===== src/rtl/mesh_terminal_port.sv =====
// mesh_terminal_port: terminal endpoint for one external port of the bus mesh.
//
// Toward the mesh it is both the source FIFO the router pops (pndng_i_in,
// data_out_i_in, popin) and the sink that drains the router (pndng, data_out,
// pop). Toward the local host it offers a TX push port and an RX pop port.
// Captured packets whose destination field differs from {ROW_ID, COL_ID} are
// still stored, but flagged with a one-cycle misroute pulse.
//
// Ports:
//   clk, reset      : clock (rising edge), asynchronous active-low reset
//   pndng_i_in      : TX FIFO non-empty, presented to the mesh
//   data_out_i_in   : TX FIFO head word (first-word-fall-through)
//   popin           : mesh consumes the TX head this cycle
//   pndng, data_out : mesh has a packet for this terminal / that packet
//   pop             : registered; this terminal consumes data_out
//   tx_push/tx_data : host write; tx_full flags a full TX FIFO
//   rx_pop          : host read; rx_data is the RX head, rx_empty its flag
//   misroute        : one-cycle pulse for a captured packet with a foreign destination
//   tx_cnt, rx_cnt  : saturating counts of packets sent / captured

// Circular FIFO with first-word-fall-through head. Flags derive only from the
// registered occupancy count, so there is no combinational input-to-flag path.
module mesh_terminal_fifo #(
    parameter int width = 40,
    parameter int depth = 4
) (
    input  logic             clk,
    input  logic             reset,
    input  logic             push,
    input  logic [width-1:0] push_data,
    input  logic             pop,
    output logic [width-1:0] head,
    output logic             empty,
    output logic             full
);
    localparam int PTR_W = (depth > 1) ? $clog2(depth) : 1;
    localparam int CNT_W = $clog2(depth + 1);
    localparam logic [PTR_W-1:0] PTR_LAST = PTR_W'(depth - 1);
    localparam logic [PTR_W-1:0] PTR_ONE  = PTR_W'(1);
    localparam logic [CNT_W-1:0] CNT_FULL = CNT_W'(depth);
    localparam logic [CNT_W-1:0] CNT_ONE  = CNT_W'(1);

    logic [width-1:0] mem [depth];
    logic [PTR_W-1:0] rd_ptr;
    logic [PTR_W-1:0] wr_ptr;
    logic [CNT_W-1:0] count;
    logic             do_push;
    logic             do_pop;

    // A push into a full FIFO is dropped; a pop from an empty FIFO is ignored.
    // When empty, a simultaneous push still lands and the pop is ignored.
    assign do_push = push && (count != CNT_FULL);
    assign do_pop  = pop && (count != '0);

    // NOTE: state registers use non-blocking assignments so every flop samples
    // pre-edge values regardless of statement order.
    always_ff @(posedge clk or negedge reset) begin
        if (!reset) begin
            // NOTE: the storage is cleared on reset so the head outputs never
            // carry X into the mesh before the first write.
            for (int i = 0; i < depth; i++) begin
                mem[i] <= '0;
            end
            rd_ptr <= '0;
            wr_ptr <= '0;
            count  <= '0;
        end else begin
            if (do_push) begin
                mem[wr_ptr] <= push_data;
                wr_ptr      <= (wr_ptr == PTR_LAST) ? '0 : wr_ptr + PTR_ONE;
            end
            if (do_pop) begin
                rd_ptr <= (rd_ptr == PTR_LAST) ? '0 : rd_ptr + PTR_ONE;
            end
            // Pointers alone are ambiguous when equal; the count separates full from empty.
            case ({do_push, do_pop})
                2'b10:   count <= count + CNT_ONE;
                2'b01:   count <= count - CNT_ONE;
                default: count <= count;
            endcase
        end
    end

    assign head  = mem[rd_ptr];
    assign empty = (count == '0);
    assign full  = (count == CNT_FULL);
endmodule

module mesh_terminal_port #(
    parameter int pkg_sz     = 40,
    parameter int fifo_depth = 4,
    parameter int ROW_ID     = 0,
    parameter int COL_ID     = 0
) (
    input  logic              clk,
    input  logic              reset,
    output logic              pndng_i_in,
    output logic [pkg_sz-1:0] data_out_i_in,
    input  logic              popin,
    input  logic              pndng,
    input  logic [pkg_sz-1:0] data_out,
    output logic              pop,
    input  logic              tx_push,
    input  logic [pkg_sz-1:0] tx_data,
    output logic              tx_full,
    input  logic              rx_pop,
    output logic [pkg_sz-1:0] rx_data,
    output logic              rx_empty,
    output logic              misroute,
    output logic [15:0]       tx_cnt,
    output logic [15:0]       rx_cnt
);
    localparam logic [3:0]  MY_ROW  = 4'(ROW_ID);
    localparam logic [3:0]  MY_COL  = 4'(COL_ID);
    localparam logic [15:0] CNT_MAX = 16'hFFFF;

    typedef enum logic [1:0] {
        ST_IDLE,
        ST_POP,
        ST_SETTLE
    } drain_state_t;

    drain_state_t state;
    drain_state_t next_state;
    logic         tx_empty;
    logic         rx_full;
    logic         capture;
    logic         tx_accept;
    logic         dest_mismatch;

    mesh_terminal_fifo #(.width(pkg_sz), .depth(fifo_depth)) u_tx_fifo (
        .clk       (clk),
        .reset     (reset),
        .push      (tx_push),
        .push_data (tx_data),
        .pop       (popin),
        .head      (data_out_i_in),
        .empty     (tx_empty),
        .full      (tx_full)
    );

    mesh_terminal_fifo #(.width(pkg_sz), .depth(fifo_depth)) u_rx_fifo (
        .clk       (clk),
        .reset     (reset),
        .push      (capture),
        .push_data (data_out),
        .pop       (rx_pop),
        .head      (rx_data),
        .empty     (rx_empty),
        .full      (rx_full)
    );

    assign pndng_i_in = !tx_empty;
    assign tx_accept  = popin && !tx_empty;

    // The word on data_out is taken on the edge that closes the POP cycle.
    assign capture = (state == ST_POP);

    assign dest_mismatch = {data_out[pkg_sz-9 -: 4], data_out[pkg_sz-13 -: 4]} != {MY_ROW, MY_COL};

    // Drain sequence IDLE -> POP -> SETTLE -> IDLE; SETTLE gives the mesh one
    // cycle to present its next packet before pndng is trusted again. A full
    // RX FIFO holds the FSM in IDLE, which is the only backpressure applied.
    always_comb begin
        // NOTE: default first so every path assigns next_state and no latch is inferred.
        next_state = state;
        case (state)
            ST_IDLE:   if (pndng && !rx_full) next_state = ST_POP;
            ST_POP:    next_state = ST_SETTLE;
            ST_SETTLE: next_state = ST_IDLE;
            default:   next_state = ST_IDLE;
        endcase
    end

    always_ff @(posedge clk or negedge reset) begin
        if (!reset) begin
            state    <= ST_IDLE;
            pop      <= 1'b0;
            misroute <= 1'b0;
            tx_cnt   <= '0;
            rx_cnt   <= '0;
        end else begin
            state    <= next_state;
            pop      <= (next_state == ST_POP);
            misroute <= capture && dest_mismatch;
            if (tx_accept && (tx_cnt != CNT_MAX)) begin
                tx_cnt <= tx_cnt + 16'd1;
            end
            if (capture && (rx_cnt != CNT_MAX)) begin
                rx_cnt <= rx_cnt + 16'd1;
            end
        end
    end
endmodule


===== config.mk =====
export PLATFORM = asap7
export DESIGN_NAME = mesh_terminal_port
export DESIGN_NICKNAME = d
export VERILOG_FILES = /design/src/rtl/mesh_terminal_port.sv
export SDC_FILE = /design/constraint.sdc
export NUM_CORES = 1
export LEC_CHECK = 0
export ABC_AREA = 0
export ABC_CLOCK_PERIOD_IN_PS = 380
export BUFFER_PORTS_ARGS = -buffer_cell BUFx4_ASAP7_75t_R
export CORE_MARGIN = 2
export CORE_UTILIZATION = 60
export CORNER = TC
export DETAILED_ROUTE_END_ITERATION = 12
export GPL_TIMING_DRIVEN = 0
export HOLD_SLACK_MARGIN = 15.0
export PLACE_DENSITY = 0.82
export SYNTH_ARGS = -nofsm -noshare
export SYNTH_HDL_FRONTEND = slang
export SYNTH_SLANG_ARGS = --single-unit

===== constraint.sdc =====
# times in ps, capacitances in fF
create_clock -name clk -period 380 [get_ports clk]
set_input_delay 57 -clock clk [delete_from_list [all_inputs] [get_ports clk]]
set_output_delay 57 -clock clk [all_outputs]
set_load 1 [all_outputs]

; ---- Word level (Yosys, flattened, before mapping)
; Cells that the tools add are included.
[word_totals]
out_inout_bits = 117
ff_bits = 370
in_bits = 86
[classes]
order_cmp = 6
bitwise_logic = 4
n_reduce_logical = 21
eq_ne = 16
muxes = 20
add_sub_neg = 10
[op_table]
columns = cell, count
row1 = bitwise mux 160 bit, 2
row2 = two-way mux 40 bit, 6
row3 = binary-select mux 40 bit (select 2 bit), 2
row4 = demux 40 bit (select 2 bit), 2
row5 = adder 16 x 1 -> 16 bit (second input constant), 2
row6 = != test 16 bit (second input constant), 2
row7 = == test 2 bit (second input constant), 6
row8 = >= comparator 3 bit (second input constant), 4
row9 = inverter 2 -> 3 bit, 4
row10 = one-hot mux 3 bit (2 select lines), 2
row11 = logical AND 1 bit, 11
row12 = two-way mux 2 bit, 5
row13 = adder 2 x 1 -> 2 bit (second input constant), 4
row14 = == test 2 x 1 -> 1 bit (second input constant), 4
row15 = nonzero test 8 bit, 1
row16 = adder 3 x 1 -> 3 bit (second input constant), 2
row17 = == test 3 bit (second input constant), 2
row18 = zero test 3 bit, 2
row19 = < comparator 3 x 1 -> 1 bit (second input constant), 2
row20 = != test 3 bit (second input constant), 2
row21 = nonzero test 3 bit, 2
row22 = subtractor 3 x 1 -> 3 bit (second input constant), 2
row23 = one-hot mux 2 bit (2 select lines), 1
row24 = nonzero test 2 bit, 2
row25 = other kinds (2), 3

; ---- Depth between registers and ports, before layout
; Gate-level depths: netlist of the first run.
[logic_depth]
ltp_word = 6
mapped_depth = 9
depth_no_buf = 6

; ---- By module
; A second synthesis of the first run with hierarchy kept.
[unflattened]
cells_unflattened = 1928
hier_area_um2 = 283.450
[by_module_without_submodules]
columns = module, instances, cells_per_inst, area_per_inst_um2, seq_area_each_um2
row1 = mesh_terminal_fifo, 2, 876, 128.610, 63.306
row2 = mesh_terminal_port, 1, 176, 26.229, 13.268

; ---- Worst setup path after synthesis of the first run
; Ideal clock, no wire load.
[synth_timing]
path_type = register -> register
start = register tx_cnt[2]
end = register tx_cnt[13]
path_slack_ps = 78.4
period_less_slack_ps = 301.6
required_ps = 355.1
setup_time_ps = 24.9
t_arrival_ps = 276.6
stages_incl_launch_ff = 6
cell_sequence = DFFASRHQNx1 > OR4x1 > OR3x1 > OR5x2 > OR4x1 > XNOR2x1
[synth_between]
elab_chain_cells = 2
word_cells_on_any_way = 3
[synth_lines]
columns = element, line
row1 = from (decl), 110  ; output logic [15:0] tx_cnt,
row2 = from (signal assigned), 187  ; tx_cnt <= tx_cnt + 16'd1;
row3 = "parallel branches: the longest is 2 deep, another holds adder 16 x 1 -> 16 bit", n/a
; Several ways; the timed one is not identified.
; A chain may end at the register's enable or synchronous reset.

; ---- Final worst setup path of the first run
[layout_timing]
start = register u_tx_fifo.rd_ptr[1]
end = output port data_out_i_in[36]
[layout_between]
elab_chain_cells = 4
[layout_lines]
columns = element, line
row1 = from (decl), 44  ; logic [PTR_W-1:0] rd_ptr;
row2 = from (signal assigned), 73  ; rd_ptr <= (rd_ptr == PTR_LAST) ? '0 : rd_ptr + PTR_ONE;
row3 = inverter 2 -> 3 bit (implied by the code), 84  ; assign head = mem[rd_ptr];
row4 = binary-select mux 40 bit (select 2 bit), 84
row5 = two-way mux 40 bit (implied by the code) (2 in a row), 84
row6 = to (decl), 98  ; output logic [pkg_sz-1:0] data_out_i_in,
; Every way passes these cells. The select of a mux whose other input is x is not followed.

==> results of run 1 <==
-- what timing repair did --
action / 4_1_cts / 5_1_grt
gates cloned: 0 / 1
pin swaps: 0 / 1
setup buffers: 1 / 0
hold endpoints to repair: 548 / 184
hold buffers: 206 / 59
endpoints found under the setup margin: 80 / 80
-- worst max-delay path by stage --
stage / endpoint / cells after the start / slack (ps) / start
detailed placement: u_tx_fifo.mem[107] / 6 / 60 / u_tx_fifo.count[1]
floorplan: tx_cnt[13] / 5 / 78 / tx_cnt[2]
finish: data_out_i_in[36] / 4 / -14 / u_tx_fifo.rd_ptr[1]
global route: rx_data[32] / 6 / -27 / u_rx_fifo.rd_ptr[0]
global placement: rx_cnt[0] / 1 / -53 / reset
CTS: rx_data[32] / 6 / -13 / u_rx_fifo.rd_ptr[0]
-- per-layer routing --
layer | vias up | GRT usage (%) | wire, um
M1 | 7499 | - | -
M2 | 11000 | 28.1 | 2050
M3 | 1897 | 23.2 | 3100
M4 | 227 | 4.02 | 1050
M5 | 0 | 2.41 | 197
M6 | 0 | 0 | 0
M7 | - | 0 | 0
-- synthesized netlist by cell type, drive strengths merged --
master,number,area share [%]
AND3,10,0.33
DFFASRHQN,369,52
AO32,1,0.044
NAND2,88,2.9
OAI21,7,0.31
NOR3,2,0.12
OA21,7,0.27
AOI221,1,0.076
AO21,480,16
AOI21,7,0.31
NOR2,409,13
OR2,2,0.065
AO221,1,0.054
INV,212,3.5
OR3,19,0.62
BUF,125,3.5
OA211,82,3.6
OR4,12,0.46
XOR2,3,0.18
XNOR2,29,1.7
AND2,10,0.33
OR5,7,0.31
TIEHI,1,0.016
-- area by class of cell --
cell class	count	area, sq um
flip-flops and latches	369	140
multi-input cells	1177	109
fillers	2009	92.9
repair buffers	472	41.9
tie cells	369	16.1
clock buffers	79	12.8
plain buffers	125	11.3
inverters	212	9.30
well taps	154	4.49
clock inverters	3	0.233
-- metrics by stage --
stage | instances | cell area [sq um] | hold WS (ps)
final | 2960 | 345 | 18.9
after global routing | 2960 | 345 | 14.9
after CTS | 2900 | 340 | 15.0
after detailed placement | 2611 | 310 | 60.6
after global placement | 2608 | 309 | 60.4
after floorplan | 2252 | 284 | 35.8
-- registers in the layout, indices dropped and copies added (netlist names) --
signal	flops
u_rx_fifo.rd_ptr	2
u_tx_fifo.mem	160
u_tx_fifo.wr_ptr	2
misroute	1
state	2
u_rx_fifo.count	3
u_rx_fifo.mem	160
rx_cnt	16
u_tx_fifo.rd_ptr	2
u_tx_fifo.count	3
tx_cnt	16
u_rx_fifo.wr_ptr	2
-- power by group --
part	internal [mW]	switching, mW
Combinational	1.83	1.48
Clock	0.639	0.413
Sequential	1.85	0.445
Total	4.33	2.34
-- kinds of logic (layout without fill, tap and decap cells) --
logic type | after synthesis | after routing
AOI/OAI and AO/OA | 586 | 586
and+or+nand+nor | 559 | 559
DFF | 369 | 369
buffers and inverters | 337 | 891
xor gates and xnor gates | 32 | 32
other | 1 | 369
-- worst max-delay path, cell delays in order, from the launching register on --
cell and delay (ps):
DFFASRHQNx1_ASAP7_75t_R 81, BUFx2_ASAP7_75t_R 47, BUFx2_ASAP7_75t_R 41, AO21x1_ASAP7_75t_R 31, BUFx4_ASAP7_75t_R 27
==> Flow_metrics.wiki, run 1 <==
{| class="wikitable"
! Metric !! Value
|-
| Outcome || complete, but fails checks
|-
| Violated checks || setup timing
|-
| Worst R2R Start || u_tx_fifo.count[0]
|-
| Cell count after synthesis || 1884
|-
| Worst-margin pin slew || 260 ps
|-
| Commonest non-fill, non-tap cells in the layout || AO21x1_ASAP7_75t_R, NOR2x1_ASAP7_75t_R, DFFASRHQNx1_ASAP7_75t_R, TIEHIx1_ASAP7_75t_R, BUFx2_ASAP7_75t_R
|-
| Synthesized-area fraction occupied by and/or/nand/nor cells || 18.5%
|-
| Setup slack on the worst flop-to-flop path || 33 ps
|-
| Maximum number of pins on one net before global-route repair || 121
|-
| Number of search-and-repair iterations in the first detailed-routing pass || 4
|-
| Initial standard-cell utilization of the core || 61.1%
|-
| Die W || 25.1 um
|-
| Die footprint || 631 sq um
|-
| Unrepaired setup endpoints after global routing || yes
|-
| Worst Slack Setup Final || -14.2 ps
|-
| Wire length of the first global-routing pass || 9870 um
|-
| Count of unresolved DRC violations after routing || 0
|-
| Clk sinks || 369
|-
| Sum of negative setup slack || -528 ps
|-
| Flip-flop and latch count after synthesis || 369
|-
| Placement Rows || 77
|-
| Clock Latency Late Sink || 107 ps
|-
| Worst EP arrival || 337 ps
|-
| Startpoint kind of the worst setup timing path || flip-flop
|-
| Area of the core || 438 sq um
|-
| Congestion Overflow GR || 0
|-
| Achievable frequency || 2.54 GHz
|-
| Number of violations of the max-capacitance limit || 0
|-
| Clock root cell || BUFx4_ASAP7_75t_R
|-
| Worst R2R End || u_tx_fifo.mem[102]
|-
| Power consumption || 6.67 mW
|-
| Number of H-tree levels || 2
|-
| Final ANT Viol Nets || 0
|-
| Max FO, Critical Path || 10
|-
| Proportion of layout cells with a drive suffix above 1 || 28.9%
|-
| Category of the critical setup timing path || flip-flop to primary output
|-
| Area share of xor/xnor cells in the synthesized design || 1.93%
|-
| Sum of net half-perimeters after detailed placement || 4290 um
|-
| Via total after detailed routing || 20600
|-
| Share of the clock period used by the worst path after layout || 104%
|-
| Number of placed I/O pins || 203
|-
| Synth warnings || 1
|-
| Worst Reg2Reg Path Length in Cells || 7
|-
| Drt wl/cell || 2.16 um
|-
| Worst rel slew slack || 18.6%
|-
| Area share of fa/ha/maj cells after synthesis || 0%
|-
| Longest Clk Path Bufs || 3
|-
| Number of buffers added on ports || 202
|-
| Worst Setup End Kind || primary output
|-
| Via count of the first global-routing pass || 18700
|-
| Number of different library cells in the post-synthesis netlist || 26
|-
| Clock tree from TritonCTS || built
|-
| Hold Path Class || primary input to async pin
|-
| Clock-pin slew reported for the worst setup and hold paths after clock tree synthesis || 15 ps
|-
| All-Layer GR Usage || 11.7%
|-
| Final setup violation count || 79
|-
| Clock buffer count from CTS || 45
|-
| Most common library cell in the layout ignoring fill and taps || AO21x1_ASAP7_75t_R
|-
| Required time of the critical path || 323 ps
|-
| Average cell area after synthesis || 0.142 sq um
|-
| Number of hold-slack violations in the final timing report || 0
|-
| Worst-case vdd ir drop || 8510 uV
|-
| Final weighted congestion in routability-driven placement || 0.586
|-
| Time the worst path needs with I/O delays and setup || 394 ps
|-
| Pleak || 233 nW
|-
| Final-report max-slew violation count || 0
|-
| Combinational family with the most area after synthesis || compound AO/OA/AOI/OAI gates
|-
| Clk_skew || 8.92 ps
|-
| Power per unit of standard cell area || 19300 nW/um^2
|-
| Number of nets at the end of the flow || 2857
|-
| Chip Height || 25.1 um
|-
| Final wirelength || 6400 um
|-
| Via count normalized by instance count || 6.97
|-
| Antenna Cells || 0
|-
| Final Util || 78.8%
|-
| Dpl ws || 59.9 ps
|-
| Summed instance area of the synthesized netlist || 268 sq um
|-
| Initial DRC count || 523
|-
| Area Growth Syn to Fin || 28.9%
|-
| Proportion of synthesized chip area in sequential cells || 52.3%
|-
| Compound-gate portion of the synthesized area || 20.3%
|}
(Power assumes the default switching activity.)
==> run 2, diff against run 1 <==
BUFFER_PORTS_ARGS = default   (was -buffer_cell BUFx4_ASAP7_75t_R)
CAP_MARGIN = 10   (was default)
CORE_UTILIZATION = 45   (was 60)
DONT_BUFFER_PORTS = 1   (was default)
PLACE_DENSITY = default   (was 0.82)
==> run 2 against run 1 <==
  * The run ends with slew limit unresolved
  * Total power shrank 8.8%
  * Via count shrank 3.5%
  * Fmax grew 7.5%
  * Critical path depth grew 1
==> Flow_metrics.wiki, run 2 (synthesis gave the netlist of run 1 again) <==
{| class="wikitable"
! Metric !! Value
|-
| Worst-margin pin slew || 370 ps
|-
| Number of placed I/O pins || 203
|-
| Worst Hold Path Cells || 4
|-
| Worst R2R End || u_tx_fifo.mem[104]
|-
| Worst-case vdd ir drop || 5820 uV
|-
| Maximum number of pins on one net before global-route repair || 370
|-
| Longest Clk Path Bufs || 3
|-
| Category of the critical setup timing path || flip-flop to primary output
|-
| Antenna Cells || 0
|-
| Area of the core || 584 sq um
|-
| Initial DRC count || 557
|-
| Worst R2R Start || u_tx_fifo.count[1]
|-
| Number of violations of the max-capacitance limit || 0
|-
| Most common library cell in the layout ignoring fill and taps || AO21x1_ASAP7_75t_R
|-
| Outcome || complete, but fails checks
|-
| Worst Reg2Reg Path Length in Cells || 7
|-
| Clk sinks || 369
|-
| Via count normalized by instance count || 6.98
|-
| Clock Latency Late Sink || 96 ps
|-
| Setup slack on the worst flop-to-flop path || 36 ps
|-
| Required time of the critical path || 323 ps
|-
| Proportion of layout cells with a drive suffix above 1 || 25.5%
|-
| Sum of negative setup slack || 0 ps
|-
| Initial standard-cell utilization of the core || 45.8%
|-
| Hold Path Class || primary input to flip-flop
|-
| All-Layer GR Usage || 9.67%
|-
| Chip Height || 28.4 um
|-
| Time the worst path needs with I/O delays and setup || 367 ps
|-
| Congestion Overflow GR || 0
|-
| Power per unit of standard cell area || 18600 nW/um^2
|-
| Clock tree from TritonCTS || built
|-
| Number of search-and-repair iterations in the first detailed-routing pass || 4
|-
| Violated checks || slew limit
|-
| Count of unresolved DRC violations after routing || 0
|-
| Via count of the first global-routing pass || 17900
|-
| Share of the clock period used by the worst path after layout || 96.5%
|-
| Startpoint of the lowest-slack hold path || data_out[36]
|-
| Area Growth Syn to Fin || 22.4%
|-
| Max FO, Critical Path || 10
|-
| Final ANT Viol Nets || 0
|-
| Via total after detailed routing || 19900
|-
| Unrepaired setup endpoints after global routing || no
|-
| Clock-pin slew reported for the worst setup and hold paths after clock tree synthesis || 16 ps
|-
| DP Area || 289 sq um
|-
| Die W || 28.4 um
|-
| Pleak || 208 nW
|-
| Clock root cell || BUFx8_ASAP7_75t_R
|-
| Sum of net half-perimeters after detailed placement || 4300 um
|-
| Number of buffers added on ports || 0
|-
| Final wirelength || 6690 um
|-
| Clk_skew || 11.4 ps
|-
| Wire length of the first global-routing pass || 10000 um
|-
| Final weighted congestion in routability-driven placement || 0.569
|-
| Endpoint of the worst hold path || u_rx_fifo.mem[156]
|-
| Worst rel slew slack || -15.6%
|-
| Startpoint kind of the worst setup timing path || flip-flop
|-
| Die footprint || 806 sq um
|-
| Achievable frequency || 2.73 GHz
|-
| Final setup violation count || 0
|-
| Non-Filler Cell Area, Final || 327 sq um
|-
| Number of hold-slack violations in the final timing report || 0
|-
| Worst EP arrival || 310 ps
|-
| Final-report max-slew violation count || 53
|-
| Drt wl/cell || 2.34 um
|-
| Commonest non-fill, non-tap cells in the layout || AO21x1_ASAP7_75t_R, BUFx2_ASAP7_75t_R, NOR2x1_ASAP7_75t_R, DFFASRHQNx1_ASAP7_75t_R, TIEHIx1_ASAP7_75t_R
|-
| Registers with the most flip-flops || u_rx_fifo.mem: 160 flops, u_tx_fifo.mem: 160 flops
|-
| Number of H-tree levels || 1
|-
| Clock buffer count from CTS || 22
|-
| Worst Setup End Kind || primary output
|-
| Number of nets at the end of the flow || 2746
|-
| Placement Rows || 89
|}
==> run 2: cell count changes in the layout (fill, tap and decap cells not counted), sizes merged <==
cell  change
BUF     -134
INV       +4
==> run 2: cell type report <==
class | count | area (sq um)
plain buffers | 125 | 9.99
clock buffers | 33 | 8.27
clock inverters | 7 | 0.569
fillers | 3135 | 257
inverters | 212 | 9.29
multi-input cells | 1177 | 109
flip-flops and latches | 369 | 140
well taps | 178 | 5.19
tie cells | 369 | 16.1
repair buffers | 384 | 29.1
==> run 2: power breakdown <==
group / switching [mW] / total, mW / internal (mW)
logic: 1.43 / 2.92 / 1.49
registers: 0.436 / 2.29 / 1.85
clock network: 0.412 / 0.870 / 0.458
total: 2.28 / 6.08 / 3.80
==> run 2: per-stage QoR <==
step	total power, mW	worst slack, ps	std cells	utilization (%)	hold WS [ps]
2_1_floorplan	4.55	78.4	2252	-	35.8
3_3_place_gp	4.93	59.2	2430	49.5	51.1
4_1_cts	6.05	0.206	2837	55.6	-51.0
3_5_place_dp	4.95	57.2	2430	49.5	52.7
6_report	6.08	13.2	2854	56.1	19.7
5_1_grt	6.31	1.08	2854	56.1	15.2
==> run 2: critical path: stages (launching register included) <==
cell	delay [ps]
DFFASRHQNx1_ASAP7_75t_R	61
BUFx6f_ASAP7_75t_R	26
BUFx6f_ASAP7_75t_R	27
BUFx4f_ASAP7_75t_R	28
OA211x2_ASAP7_75t_R	35
AO21x1_ASAP7_75t_R	31
==> run 2: routing by layer <==
metal / vias up / track usage, % / routed length [um]
M7: - / 0 / 0
M5: 0 / 1.76 / 215
M1: 7257 / - / -
M3: 1332 / 18.6 / 3050
M4: 155 / 2.86 / 826
M2: 11200 / 24.3 / 2600
M6: 0 / 0 / 0
==> run 2: timing repair <==
action                                 CTS  global route
hold buffers                           367            13
setup endpoints to repair               79            76
endpoints found under the hold margin  704           125
resized for setup                       11            22
setup buffers                            0             1
==> run 2: worst max-delay path by stage <==
stage	end	start	cells past startpoint	slack, ps
global placement	u_tx_fifo.mem[102]	u_tx_fifo.count[1]	6	59
floorplan	tx_cnt[13]	tx_cnt[2]	5	78
CTS	data_out_i_in[7]	u_tx_fifo.rd_ptr[1]	4	0.2
finish	data_out_i_in[3]	u_tx_fifo.rd_ptr[0]	5	13
detailed placement	u_tx_fifo.mem[108]	u_tx_fifo.count[1]	6	57
global route	data_out_i_in[7]	u_tx_fifo.rd_ptr[1]	4	1
